$ cat src/rtl/id_ex_stage_if.sv
// Bundle of the decode-side, forwarding, and ALU-side signals of the ID/EX pipeline register.
// master: the surrounding pipeline (decode, hazard/forward sources, ALU). slave: the stage.
interface id_ex_stage_if #(
  parameter int D_WIDTH = 32,
  parameter int OP_SIZE = 4,
  parameter int R_ADDR  = 5
);
  logic               id_valid;
  logic               id_ready;
  logic [OP_SIZE-1:0] id_alu_op;
  logic [R_ADDR-1:0]  id_rs1;
  logic [R_ADDR-1:0]  id_rs2;
  logic [R_ADDR-1:0]  id_rd;
  logic [D_WIDTH-1:0] id_rs1_data;
  logic [D_WIDTH-1:0] id_rs2_data;
  logic [D_WIDTH-1:0] id_imm;
  logic               id_use_imm;
  logic               id_reg_write;

  logic               exm_reg_write;
  logic [R_ADDR-1:0]  exm_rd;
  logic [D_WIDTH-1:0] exm_data;
  logic               mwb_reg_write;
  logic [R_ADDR-1:0]  mwb_rd;
  logic [D_WIDTH-1:0] mwb_data;

  logic               flush;

  logic               ex_ready;
  logic               ex_valid;
  logic [OP_SIZE-1:0] ex_alu_op;
  logic [D_WIDTH-1:0] ex_a;
  logic [D_WIDTH-1:0] ex_b;
  logic [D_WIDTH-1:0] ex_rs2_data;
  logic [R_ADDR-1:0]  ex_rd;
  logic               ex_reg_write;
  logic [1:0]         ex_fwd_a;
  logic [1:0]         ex_fwd_b;

  modport master (
    output id_valid, id_alu_op, id_rs1, id_rs2, id_rd, id_rs1_data, id_rs2_data,
           id_imm, id_use_imm, id_reg_write,
           exm_reg_write, exm_rd, exm_data, mwb_reg_write, mwb_rd, mwb_data,
           flush, ex_ready,
    input  id_ready, ex_valid, ex_alu_op, ex_a, ex_b, ex_rs2_data, ex_rd,
           ex_reg_write, ex_fwd_a, ex_fwd_b
  );

  modport slave (
    input  id_valid, id_alu_op, id_rs1, id_rs2, id_rd, id_rs1_data, id_rs2_data,
           id_imm, id_use_imm, id_reg_write,
           exm_reg_write, exm_rd, exm_data, mwb_reg_write, mwb_rd, mwb_data,
           flush, ex_ready,
    output id_ready, ex_valid, ex_alu_op, ex_a, ex_b, ex_rs2_data, ex_rd,
           ex_reg_write, ex_fwd_a, ex_fwd_b
  );
endinterface

$ cat src/rtl/id_ex_stage.sv
// ID/EX pipeline register: resolves operand forwarding at capture time and presents
// registered ALU operation/operands under valid/ready with stall hold and flush.
module id_ex_stage #(
  parameter int D_WIDTH = 32,
  parameter int OP_SIZE = 4,
  parameter int R_ADDR  = 5
) (
  input  logic         clk,
  input  logic         rst_n,
  id_ex_stage_if.slave bus
);

  localparam logic [1:0] FWD_RF  = 2'd0;
  localparam logic [1:0] FWD_EXM = 2'd1;
  localparam logic [1:0] FWD_MWB = 2'd2;

  logic               ex_valid_q;
  logic [OP_SIZE-1:0] ex_alu_op_q;
  logic [D_WIDTH-1:0] ex_a_q;
  logic [D_WIDTH-1:0] ex_b_q;
  logic [D_WIDTH-1:0] ex_rs2_data_q;
  logic [R_ADDR-1:0]  ex_rd_q;
  logic               ex_reg_write_q;
  logic [1:0]         ex_fwd_a_q;
  logic [1:0]         ex_fwd_b_q;

  logic               id_ready_w;
  logic               transfer;
  logic [D_WIDTH-1:0] rs1_fwd;
  logic [D_WIDTH-1:0] rs2_fwd;
  logic [1:0]         rs1_src;
  logic [1:0]         rs2_src;

  assign id_ready_w = bus.ex_ready | ~ex_valid_q;
  assign transfer   = bus.id_valid & id_ready_w;

  // EX/MEM wins over MEM/WB; register 0 never takes a forwarded value.
  always_comb begin
    rs1_src = FWD_RF;
    rs1_fwd = bus.id_rs1_data;
    if (bus.exm_reg_write && (bus.exm_rd == bus.id_rs1) && (bus.id_rs1 != '0)) begin
      rs1_src = FWD_EXM;
      rs1_fwd = bus.exm_data;
    end else if (bus.mwb_reg_write && (bus.mwb_rd == bus.id_rs1) && (bus.id_rs1 != '0)) begin
      rs1_src = FWD_MWB;
      rs1_fwd = bus.mwb_data;
    end
  end

  always_comb begin
    rs2_src = FWD_RF;
    rs2_fwd = bus.id_rs2_data;
    if (bus.exm_reg_write && (bus.exm_rd == bus.id_rs2) && (bus.id_rs2 != '0)) begin
      rs2_src = FWD_EXM;
      rs2_fwd = bus.exm_data;
    end else if (bus.mwb_reg_write && (bus.mwb_rd == bus.id_rs2) && (bus.id_rs2 != '0)) begin
      rs2_src = FWD_MWB;
      rs2_fwd = bus.mwb_data;
    end
  end

  // Flush beats capture: a same-cycle transfer is accepted but dropped.
  always_ff @(posedge clk or negedge rst_n) begin
    if (!rst_n) begin
      ex_valid_q     <= 1'b0;
      ex_alu_op_q    <= '0;
      ex_a_q         <= '0;
      ex_b_q         <= '0;
      ex_rs2_data_q  <= '0;
      ex_rd_q        <= '0;
      ex_reg_write_q <= 1'b0;
      ex_fwd_a_q     <= FWD_RF;
      ex_fwd_b_q     <= FWD_RF;
    end else if (bus.flush) begin
      ex_valid_q     <= 1'b0;
      ex_reg_write_q <= 1'b0;
    end else if (transfer) begin
      ex_valid_q     <= 1'b1;
      ex_alu_op_q    <= bus.id_alu_op;
      ex_a_q         <= rs1_fwd;
      ex_b_q         <= bus.id_use_imm ? bus.id_imm : rs2_fwd;
      ex_rs2_data_q  <= rs2_fwd;
      ex_rd_q        <= bus.id_rd;
      ex_reg_write_q <= bus.id_reg_write;
      ex_fwd_a_q     <= rs1_src;
      ex_fwd_b_q     <= rs2_src;
    end else if (bus.ex_ready) begin
      ex_valid_q     <= 1'b0;
      ex_reg_write_q <= 1'b0;
    end
  end

  assign bus.id_ready     = id_ready_w;
  assign bus.ex_valid     = ex_valid_q;
  assign bus.ex_alu_op    = ex_alu_op_q;
  assign bus.ex_a         = ex_a_q;
  assign bus.ex_b         = ex_b_q;
  assign bus.ex_rs2_data  = ex_rs2_data_q;
  assign bus.ex_rd        = ex_rd_q;
  assign bus.ex_reg_write = ex_reg_write_q;
  assign bus.ex_fwd_a     = ex_fwd_a_q;
  assign bus.ex_fwd_b     = ex_fwd_b_q;

endmodule

$ cat src/flat_wrapper.sv
// flat-port wrapper written by rule: the top's interface ports become plain ports
module id_ex_stage_flat 
#(
  parameter int D_WIDTH = 32,
  parameter int OP_SIZE = 4,
  parameter int R_ADDR  = 5
)
  (clk, rst_n, bus_id_valid, bus_id_alu_op, bus_id_rs1, bus_id_rs2, bus_id_rd, bus_id_rs1_data, bus_id_rs2_data, bus_id_imm, bus_id_use_imm, bus_id_reg_write, bus_exm_reg_write, bus_exm_rd, bus_exm_data, bus_mwb_reg_write, bus_mwb_rd, bus_mwb_data, bus_flush, bus_ex_ready, bus_id_ready, bus_ex_valid, bus_ex_alu_op, bus_ex_a, bus_ex_b, bus_ex_rs2_data, bus_ex_rd, bus_ex_reg_write, bus_ex_fwd_a, bus_ex_fwd_b);
  id_ex_stage_if #(.D_WIDTH(D_WIDTH), .OP_SIZE(OP_SIZE), .R_ADDR(R_ADDR)) bus_i ();
  input  logic clk;
  input  logic rst_n;
  input wire logic [$bits(bus_i.id_valid)-1:0] bus_id_valid;
  input wire logic [$bits(bus_i.id_alu_op)-1:0] bus_id_alu_op;
  input wire logic [$bits(bus_i.id_rs1)-1:0] bus_id_rs1;
  input wire logic [$bits(bus_i.id_rs2)-1:0] bus_id_rs2;
  input wire logic [$bits(bus_i.id_rd)-1:0] bus_id_rd;
  input wire logic [$bits(bus_i.id_rs1_data)-1:0] bus_id_rs1_data;
  input wire logic [$bits(bus_i.id_rs2_data)-1:0] bus_id_rs2_data;
  input wire logic [$bits(bus_i.id_imm)-1:0] bus_id_imm;
  input wire logic [$bits(bus_i.id_use_imm)-1:0] bus_id_use_imm;
  input wire logic [$bits(bus_i.id_reg_write)-1:0] bus_id_reg_write;
  input wire logic [$bits(bus_i.exm_reg_write)-1:0] bus_exm_reg_write;
  input wire logic [$bits(bus_i.exm_rd)-1:0] bus_exm_rd;
  input wire logic [$bits(bus_i.exm_data)-1:0] bus_exm_data;
  input wire logic [$bits(bus_i.mwb_reg_write)-1:0] bus_mwb_reg_write;
  input wire logic [$bits(bus_i.mwb_rd)-1:0] bus_mwb_rd;
  input wire logic [$bits(bus_i.mwb_data)-1:0] bus_mwb_data;
  input wire logic [$bits(bus_i.flush)-1:0] bus_flush;
  input wire logic [$bits(bus_i.ex_ready)-1:0] bus_ex_ready;
  output wire logic [$bits(bus_i.id_ready)-1:0] bus_id_ready;
  output wire logic [$bits(bus_i.ex_valid)-1:0] bus_ex_valid;
  output wire logic [$bits(bus_i.ex_alu_op)-1:0] bus_ex_alu_op;
  output wire logic [$bits(bus_i.ex_a)-1:0] bus_ex_a;
  output wire logic [$bits(bus_i.ex_b)-1:0] bus_ex_b;
  output wire logic [$bits(bus_i.ex_rs2_data)-1:0] bus_ex_rs2_data;
  output wire logic [$bits(bus_i.ex_rd)-1:0] bus_ex_rd;
  output wire logic [$bits(bus_i.ex_reg_write)-1:0] bus_ex_reg_write;
  output wire logic [$bits(bus_i.ex_fwd_a)-1:0] bus_ex_fwd_a;
  output wire logic [$bits(bus_i.ex_fwd_b)-1:0] bus_ex_fwd_b;
  assign bus_i.id_valid = bus_id_valid;
  assign bus_i.id_alu_op = bus_id_alu_op;
  assign bus_i.id_rs1 = bus_id_rs1;
  assign bus_i.id_rs2 = bus_id_rs2;
  assign bus_i.id_rd = bus_id_rd;
  assign bus_i.id_rs1_data = bus_id_rs1_data;
  assign bus_i.id_rs2_data = bus_id_rs2_data;
  assign bus_i.id_imm = bus_id_imm;
  assign bus_i.id_use_imm = bus_id_use_imm;
  assign bus_i.id_reg_write = bus_id_reg_write;
  assign bus_i.exm_reg_write = bus_exm_reg_write;
  assign bus_i.exm_rd = bus_exm_rd;
  assign bus_i.exm_data = bus_exm_data;
  assign bus_i.mwb_reg_write = bus_mwb_reg_write;
  assign bus_i.mwb_rd = bus_mwb_rd;
  assign bus_i.mwb_data = bus_mwb_data;
  assign bus_i.flush = bus_flush;
  assign bus_i.ex_ready = bus_ex_ready;
  assign bus_id_ready = bus_i.id_ready;
  assign bus_ex_valid = bus_i.ex_valid;
  assign bus_ex_alu_op = bus_i.ex_alu_op;
  assign bus_ex_a = bus_i.ex_a;
  assign bus_ex_b = bus_i.ex_b;
  assign bus_ex_rs2_data = bus_i.ex_rs2_data;
  assign bus_ex_rd = bus_i.ex_rd;
  assign bus_ex_reg_write = bus_i.ex_reg_write;
  assign bus_ex_fwd_a = bus_i.ex_fwd_a;
  assign bus_ex_fwd_b = bus_i.ex_fwd_b;
  id_ex_stage #(.D_WIDTH(D_WIDTH), .OP_SIZE(OP_SIZE), .R_ADDR(R_ADDR)) u_core (.clk(clk), .rst_n(rst_n), .bus(bus_i));
endmodule
$ cat config.mk
export PLATFORM = ihp-sg13g2
export DESIGN_NAME = id_ex_stage_flat
export DESIGN_NICKNAME = d
export VERILOG_FILES = /design/src/rtl/id_ex_stage_if.sv /design/src/rtl/id_ex_stage.sv /design/src/flat_wrapper.sv
export SDC_FILE = /design/constraint.sdc
export NUM_CORES = 1
export LEC_CHECK = 0
export CAP_MARGIN = 10
export CORE_MARGIN = 17
export CORE_UTILIZATION = 53
export DETAILED_ROUTE_END_ITERATION = 10
export DONT_BUFFER_PORTS = 1
export PLACE_DENSITY_LB_ADDON = 0.12
export SYNTH_ARGS = -nofsm -noshare
export SYNTH_HDL_FRONTEND = slang
export SYNTH_SLANG_ARGS = --single-unit
$ cat constraint.sdc
create_clock -name clk -period 2.2 [get_ports clk]
set_input_delay 0.44 -clock clk [delete_from_list [all_inputs] [get_ports clk]]
set_output_delay 0.44 -clock clk [all_outputs]
set_load 0.05 [all_outputs]
## Yosys cells after proc, flatten, opt, wreduce, memory -nomap -nowiden

Cells that the tools add are included.

- $add $sub $neg: 0
- Multiply operators: 0
- Div/mod/pow operators: 0
- Magnitude comparators: 0
- Equal/unequal tests: 4
- Shifts and indexed selects: 0
- Muxes and demuxes: 14
- Bitwise logic cells: 4
- Reduce and logical (&&, ||, !) cells: 12

Operator list:

| cell | number |
|---|---|
| $mux 32 | 5 |
| $eq 5x5->1 | 4 |
| $reduce_bool 5->1 | 2 |
| $logic_and 1x1->1 | 8 |
| $mux 2 | 4 |
| $mux 1 | 5 |
| $reduce_bool 3->1 | 1 |
| $not 1->1 | 2 |
| $reduce_and 2->1 | 1 |
| $and 1x1->1 | 1 |
| $or 1x1->1 | 1 |

- Register bits after elaboration: 111
- Latch bits: 0
- RAM bits: 0
- Memory bits (read-only): 0
- Output and inout port bits: 112
- Logic and storage cells: 43
- Memories: 0

## Longest topological paths before layout

Gate-level depths: netlist of run 1.

- Depth after elaboration: 6
- Mapped depth: 8

## Worst setup path after synthesis of run 1

OpenSTA, ideal clock, no wires.

- Path type: input to register
- Start point: input bus_ex_ready
- End point: register u_core.ex_rs2_data_q[10], in the netlist u_core.bus.ex_rs2_data[10]
- Setup time: 129 ps
- Arrival: 1,315 ps
- Path slack: 756 ps
- Stages on the path: 8
- Cells stage by stage: nor2b_2 -> inv_4 -> nand3b_1 -> buf_2 -> nor4_2 -> buf_8 -> a22oi_1 -> o21ai_1

- Word-level cells in the longest chain between the ends: 3

Ends and longest elaborated chain:

| element | RTL line | text |
|---|---|---|
| start, declared | flat_wrapper.sv:29 | `input wire logic [$bits(bus_i.ex_ready)-1:0] bus_ex_ready;` |
| $or 1x1->1 | id_ex_stage.sv:34 | `assign id_ready_w = bus.ex_ready \| ~ex_valid_q;` |
| named net bus_id_ready | flat_wrapper.sv:30 | `output wire logic [$bits(bus_i.id_ready)-1:0] bus_id_ready;` |
| $and 1x1->1 | id_ex_stage.sv:35 | `assign transfer = bus.id_valid & id_ready_w;` |
| $reduce_and 2->1 (no line) | - |  |
| end signal, assigned | id_ex_stage.sv:82 | `ex_rs2_data_q <= rs2_fwd;` |
| end, declared | id_ex_stage.sv:21 | `logic [D_WIDTH-1:0] ex_rs2_data_q;` |

The timed path passes the listed nets, and every way through them passes these cells.
A chain may end at the register's enable or synchronous reset.

## Worst setup path in the final report of run 1

- Start point: register u_core.ex_valid_q, in the netlist u_core.bus.ex_valid
- End point: register u_core.ex_b_q[25], in the netlist u_core.bus.ex_b[25]

- Word-level cells in the longest chain between the ends: 4

Ends and longest elaborated chain:

| element | RTL line | text |
|---|---|---|
| start, declared | id_ex_stage.sv:17 | `logic ex_valid_q;` |
| start signal, assigned | id_ex_stage.sv:65 | `ex_valid_q <= 1'b0;` |
| start signal, assigned | id_ex_stage.sv:75 | `ex_valid_q <= 1'b0;` |
| start signal, assigned | id_ex_stage.sv:78 | `ex_valid_q <= 1'b1;` |
| $not 1->1 | id_ex_stage.sv:34 |  |
| $or 1x1->1 | id_ex_stage.sv:34 |  |
| named net bus_id_ready | flat_wrapper.sv:30 |  |
| $and 1x1->1 | id_ex_stage.sv:35 |  |
| $reduce_and 2->1 (no line) | - |  |
| end signal, assigned | id_ex_stage.sv:81 | `ex_b_q <= bus.id_use_imm ? bus.id_imm : rs2_fwd;` |
| end, declared | id_ex_stage.sv:20 | `logic [D_WIDTH-1:0] ex_b_q;` |

The timed path passes the listed nets, and every way through them passes these cells.

==> results of run 1 <==
sequential cells by signal (all words and copies together) (netlist names):
| signal | cells |
|---|---|
| u_core.bus.ex_a | 32 |
| u_core.bus.ex_b | 32 |
| u_core.bus.ex_rs2_data | 32 |
| u_core.bus.ex_rd | 5 |
| u_core.bus.ex_alu_op | 4 |
| u_core.bus.ex_fwd_a | 2 |
| u_core.bus.ex_fwd_b | 2 |
| u_core.bus.ex_reg_write | 1 |
| u_core.bus.ex_valid | 1 |
synth_stat cells:
cell      count  area, um2
nand3_1       3      27.22
a22oi_1      96       1041
nor4_1        1      10.89
xor2_1        7      101.6
buf_8         6      141.5
mux2_1       41      743.9
and2_1       36      326.6
dfrbpq_1    111       5438
inv_1        66      359.3
nor2b_2       1      12.70
a221oi_1     33      479.0
buf_2        26      235.9
or2_1         3      27.22
a21o_1        4      50.80
nand2_1       5      36.29
or4_1         2      29.03
nand2b_1      1      9.072
buf_1        27      196.0
nor3_1        4      36.29
inv_4         1      10.89
xnor2_1       9      130.6
and4_1        1      14.52
nor2_1        2      14.52
o21ai_1     100      907.2
nand4_1       1      10.89
nor2b_1       1      9.072
nand3b_1      1      12.70
nor4_2        2      43.55
a21oi_1       3      27.22
and3_1       33      419.1
layout make-up:
cell class / count / area, um2
Inverter: 67 / 370.1
Clock buffer: 17 / 749.3
Multi-Input combinational cell: 390 / 4525
Sequential cell: 111 / 5438
Clock inverter: 1 / 5.443
Timing Repair Buffer: 78 / 587.9
Fill cell: 1050 / 8330
how the worst max path moves through the flow:
| stage | to | slack [ns] | depth (start not counted) |
|---|---|---|---|
| after CTS | u_core.bus.ex_b[25] | 0.42 | 8 |
| after global routing | u_core.bus.ex_b[28] | 0.32 | 8 |
| after floorplan | u_core.bus.ex_rs2_data[10] | 0.76 | 8 |
| final | u_core.bus.ex_b[25] | 0.42 | 8 |
| after detailed placement | u_core.bus.ex_b[25] | 0.38 | 8 |
| after global placement | u_core.bus.ex_b[29] | 0.42 | 8 |
metrics by stage:
| step | power, uW | utilization | instances | hold WS (ns) |
|---|---|---|---|---|
| 6_report | 5849 | 0.5836 | 664 | 0.1971 |
| 5_1_grt | 6008 | 0.5836 | 664 | 0.1771 |
| 4_1_cts | 5865 | 0.5836 | 664 | 0.1849 |
| 3_5_place_dp | 4210 | 0.5459 | 646 | 0.4417 |
| 3_3_place_gp | 4191 | 0.5459 | 646 | 0.4441 |
| 2_1_floorplan | 4044 | - | 627 | 0.4063 |
report_power, final:
part	switching, uW	internal, uW
Clock	569	1090
Combinational	206	192
Sequential	681	3110
Total	1460	4390
per-layer routing:
| layer | up-vias | GRT usage |
|---|---|---|
| Metal1 | 2458 | - |
| Metal4 | 2 | 0.002578 |
| Metal5 | - | 0 |
| Metal2 | 2540 | 0.3057 |
| Metal3 | 126 | 0.2098 |
cell families after synthesis:
kind of cell | share of synthesized area
flops | 0.4988
xor+xnor | 0.02130
simple gates | 0.09536
mux | 0.06823
compound gates | 0.2298
buf+inv | 0.08654
worst max-delay path: cells and delay by family (launching register included):
| kind | cells | cell delay, ns |
|---|---|---|
| AOI/OAI and AO/OA | 2 | 0.29 |
| buffers and inverters | 4 | 0.67 |
| DFF | 1 | 0.30 |
| and+or+nand+nor | 2 | 0.40 |
==> results.json, run 1 <==
{
  "whs_path_depth": 1,
  "fin_setup_tns_ns": 0,
  "grt_max_degree": 112,
  "min_to": "u_core.bus.ex_reg_write",
  "cts_root_buf": "buf_8",
  "n_antenna_cell": 0,
  "hp-class": "in2reg",
  "grt-ovfl-total": 0,
  "cts_buffers": 17,
  "synth_cell_types": 30,
  "netlist_area_um2": 10910,
  "critical_path_peak_fanout": 8,
  "finClkSkew_ns": 0.002292,
  "io_buffers": 0,
  "first_pass_iters": 4,
  "clkLatencyLatePin_ns": 0.30,
  "ant_nets": 0,
  "reg2reg_slack_ns": 0.42,
  "layout_common_cells": "dfrbpq_1 (111), o21ai_1 (100), a22oi_1 (96), buf_1 (69), inv_1 (67)",
  "drive_gt1_frac": 0.04518,
  "initial_core_util": 0.5452,
  "violations": "max-fanout violations",
  "cts_max_level": 4,
  "core_area_um2": 20010,
  "crit_chain": "nor2b_2, inv_4, nand3b_1, buf_1, buf_1, buf_1, a221oi_1, o21ai_1",
  "drv_cap": 0,
  "avgSynthCellArea_um2": 17.39,
  "hp-start": "bus_flush",
  "vias": 5126,
  "post_cts_resized": 0,
  "via_per_inst": 7.720,
  "worstMarginPinSlew_ns": 0.2810,
  "r2r-start": "u_core.bus.ex_valid",
  "place_congestion": 0.6078,
  "wl_metal2_mm": 15.17,
  "ys_seq_area_frac": 0.4988,
  "cp-startpoint": "u_core.bus.ex_valid",
  "max_freq_mhz": 561.0,
  "rows": 37,
  "ys_ff_latch": 111,
  "cts_setup_buffers": 0,
  "grt_pass1_wl_mm": 44.01,
  "worstSetupStartpointType": "flip-flop",
  "die_x_um": 177.5,
  "routed-wl-metal4_um": 680,
  "syn_to_final_growth_pct": 7.054,
  "final_area_um2": 11680,
  "max_stage_delay_ns": 0.30,
  "dp_slack_ns": 0.3803,
  "rsz0062_at_grt": "no",
  "timing.final.ws_setup_ns": 0.4175,
  "nets": 863,
  "cts.reportedPaths.clkPinSlew_ns": 0.03,
  "grt_usage": 0.1269,
  "clock_sinks": 111,
  "maxUsedRoutingLayer": "Metal5",
  "relSlewSlack": 0.8879,
  "route.metal3.wl_mm": 14.31,
  "taps": 0,
  "clock_path_buffers": 2,
  "post-route-min-period_ns": 1.783,
  "synthCells": 627,
  "drc": 0,
  "cts_tree": "built",
  "crit_slowest_cell": "dfrbpq_1",
  "dieArea_um2": 31490,
  "critical_path_class": "reg2reg",
  "setup_viol": 0,
  "grt_pass1_vias": 5351,
  "ios": 310,
  "slew_viol_final": 0,
  "drt-initial-drc-count": 393,
  "wl_per_cell_um": 45.49,
  "antenna_found_initial": 0,
  "crit_top_cell": "buf_1",
  "powerDensity_nw_per_um2": 500.9,
  "yosys_warnings": 1,
  "crit_arrival_ns": 1.95,
  "cp_data_required_time_ns": 2.37,
  "hold_buffers": 0,
  "hold_viol": 0,
  "power_leakage_uw": 0.5901,
  "hpwlAfterDp_mm": 24.40,
  "drv_fanout": 1,
  "mostFrequentLayoutCell": "dfrbpq_1",
  "min_period_over_period": 0.8102,
  "critPathCaptureType": "flip-flop",
  "syn-num-nets": 825,
  "vdd_drop_max_mv": 7.380,
  "place_area_um2": 10920,
  "worstReg2RegEnd": "u_core.bus.ex_b[25]",
  "r2r_cells": 8,
  "die_h_um": 177.5,
  "wl_mm": 30.20,
  "status": "finished, violations left"
}
Power figures use the tool's default switching activity.
==> run 2, diff against run 1 <==
ABC_AREA = 1   (was default)
clock period = 1.7 ns   (was 2.2 ns; I/O delays follow)
==> results.json, run 2 <==
{
  "p_int_uw": 5704,
  "syn_to_final_growth_pct": 8.946,
  "pwr-share-comb": 0.082,
  "initial_core_util": 0.5459,
  "synth_top_cell_by_area": "dfrbpq_1",
  "die_x_um": 185.3,
  "cts_setup_buffers": 0,
  "via_per_inst": 6.369,
  "relSlewSlack": 0.8865,
  "switchingPower_uw": 1984,
  "vdd_drop_max_mv": 7.201,
  "hold_viol": 0,
  "netlist_area_um2": 12130,
  "fin_setup_tns_ns": 0,
  "nFillCells": 1266,
  "endpoint": "u_core.bus.ex_b[22]",
  "clock_sinks": 111,
  "power_leakage_uw": 0.6269,
  "ys_seq_area_frac": 0.4483,
  "min_period_over_period": 0.7407,
  "synthDominantCellAreaShare": 0.4483,
  "drc": 0,
  "ant_nets": 0,
  "grt_pass1_vias": 6420,
  "taps": 0,
  "r2r-start": "u_core.bus.ex_valid",
  "p_clk_frac": 0.282,
  "power_frac_seq": 0.636,
  "gr-usage-metal2": 0.3032,
  "yosys_warnings": 1,
  "slew_viol_final": 0,
  "critPathCaptureType": "flip-flop",
  "worstMarginPinSlew_ns": 0.2847,
  "rows": 39,
  "antenna_found_initial": 0,
  "core_area_um2": 22220,
  "dieArea_um2": 34330,
  "cp_data_required_time_ns": 1.88,
  "drv_fanout": 1,
  "metal4_usage": 0.0006531,
  "syn-num-nets": 1140,
  "place_congestion": 0.5829,
  "hpwlAfterDp_mm": 26.33,
  "avgSynthCellArea_um2": 12.88,
  "post-route-min-period_ns": 1.259,
  "synthTopCellsByArea": "dfrbpq_1 (45%), nand2_1 (15%), nand3_1 (12%)",
  "hold_slack_ns": 0.08315,
  "synth_cell_types": 22,
  "first_pass_iters": 5,
  "cts_max_level": 4,
  "dp_slack_ns": 0.1458,
  "io_buffers": 0,
  "finClkSkew_ns": 0.01858,
  "worstReg2RegEnd": "u_core.bus.ex_a[15]",
  "grt_usage": 0.1259,
  "nets": 1196,
  "die_h_um": 185.3,
  "reg2reg_slack_ns": 0.44,
  "drive_gt1_frac": 0.04614,
  "ys_ff_latch": 111,
  "grt_pass1_wl_mm": 47.98,
  "busiest_layer": "Metal2",
  "grt_max_degree": 112,
  "drt-initial-drc-count": 344,
  "setup_viol": 0,
  "p_sw_frac": 0.2581,
  "crit_arrival_ns": 1.44,
  "violations": "max-fanout violations",
  "drv_cap": 0,
  "globalRoutemetal3Util": 0.2092,
  "cp-startpoint": "bus_id_rs2[1]",
  "layout_common_cells": "nand2_1 (244), nand3_1 (164), inv_1 (116), dfrbpq_1 (111), buf_1 (71)",
  "cts_buffers": 17,
  "mostFrequentLayoutCell": "nand2_1",
  "status": "finished, violations left",
  "synth_top_cells_by_count": "nand2_1 (244), nand3_1 (164), inv_1 (115)",
  "ios": 310,
  "r2r_cells": 9,
  "powerDensity_nw_per_um2": 581.9,
  "clock_path_buffers": 2,
  "max_freq_mhz": 794.1,
  "wl_mm": 32.90,
  "clkLatencyLatePin_ns": 0.31,
  "synthFlopType": "dfrbpq_1",
  "rsz0062_at_grt": "no",
  "hold_buffers": 0,
  "worstSetupStartpointType": "primary input",
  "timing.final.ws_setup_ns": 0.4407,
  "synthCells": 942,
  "n_antenna_cell": 0,
  "hp-class": "in2reg",
  "vias": 6350,
  "finish.utilization": 0.5947,
  "cts.reportedPaths.clkPinSlew_ns": 0.03,
  "power_uw": 7689,
  "wl_per_cell_um": 32.99,
  "critical_path_peak_fanout": 8,
  "post-synth-top-count-cell": "nand2_1",
  "critical_path_class": "in2reg",
  "post_cts_resized": 0,
  "cts_tree": "built",
  "cts_root_buf": "buf_8",
  "grt-ovfl-total": 0
}
run 2: changes by cell type after synthesis, sizes merged, moves of 33 or more:
cell    delta
inv       +51
nor2b     +62
nand3    +161
nand2b    +35
a21oi     +67
and3      -33
and2      -36
a221oi    -33
a22oi     -94
o21ai     -94
nor2      +44
nand2    +240
run 2: worst min-delay path by stage:
stage	start	to	slack [ns]	cells past startpoint
after floorplan	bus_flush	u_core.bus.ex_valid	0.39	1
after global placement	u_core.bus.ex_valid	u_core.bus.ex_reg_write	0.39	4
after detailed placement	bus_flush	u_core.bus.ex_valid	0.40	1
after CTS	bus_flush	u_core.bus.ex_valid	0.07	1
after global routing	bus_flush	u_core.bus.ex_valid	0.02	1
final	bus_flush	u_core.bus.ex_valid	0.08	1
run 2: kinds of logic after synthesis:
| family | count (synthesis) | synth area share |
|---|---|---|
| compound gates | 78 | 0.05863 |
| xor+xnor | 9 | 0.01077 |
| buf+inv | 175 | 0.09230 |
| flops | 111 | 0.4483 |
| mux | 9 | 0.01346 |
| simple gates | 560 | 0.3765 |
run 2: layer usage:
layer	wire length (um)	share of wire
Metal2	16300	0.50
Metal3	15450	0.47
Metal4	1146	0.035
Metal5	0	0
run 2: per-stage QoR:
stage	std cells	area, um2
floorplan	942	12130
global placement	979	12460
detailed placement	979	12460
CTS	997	13210
global route	997	13210
finish	997	13210
run 2: worst max-delay path, cell delays in order:
cell,delay (ns)
inv_1,0.04
nor2_1,0.05
nor2_1,0.06
nand2_1,0.08
nor2_2,0.09
buf_1,0.18
buf_1,0.22
nand3_1,0.11
nand3_1,0.08
nand3_1,0.08
nand2_1,0.05
nand2_1,0.05
run 2: power by group through the flow:
stage | sequential, uW | combinational (uW) | clock, uW
2_1_floorplan | 4810 | 484 | 0
3_3_place_gp | 4930 | 598 | 0
3_5_place_dp | 4930 | 620 | 0
4_1_cts | 4910 | 625 | 2200
5_1_grt | 4930 | 709 | 2280
6_report | 4890 | 629 | 2170
run 2: layout make-up:
class | count | area (um2) | area share
Sequential cell | 111 | 5438 | 0.4115
Clock buffer | 17 | 749.3 | 0.05671
Clock inverter | 1 | 5.443 | 0.0004119
Timing Repair Buffer | 94 | 802.0 | 0.06069
Inverter | 118 | 647.7 | 0.04902
Multi-Input combinational cell | 656 | 5572 | 0.4217
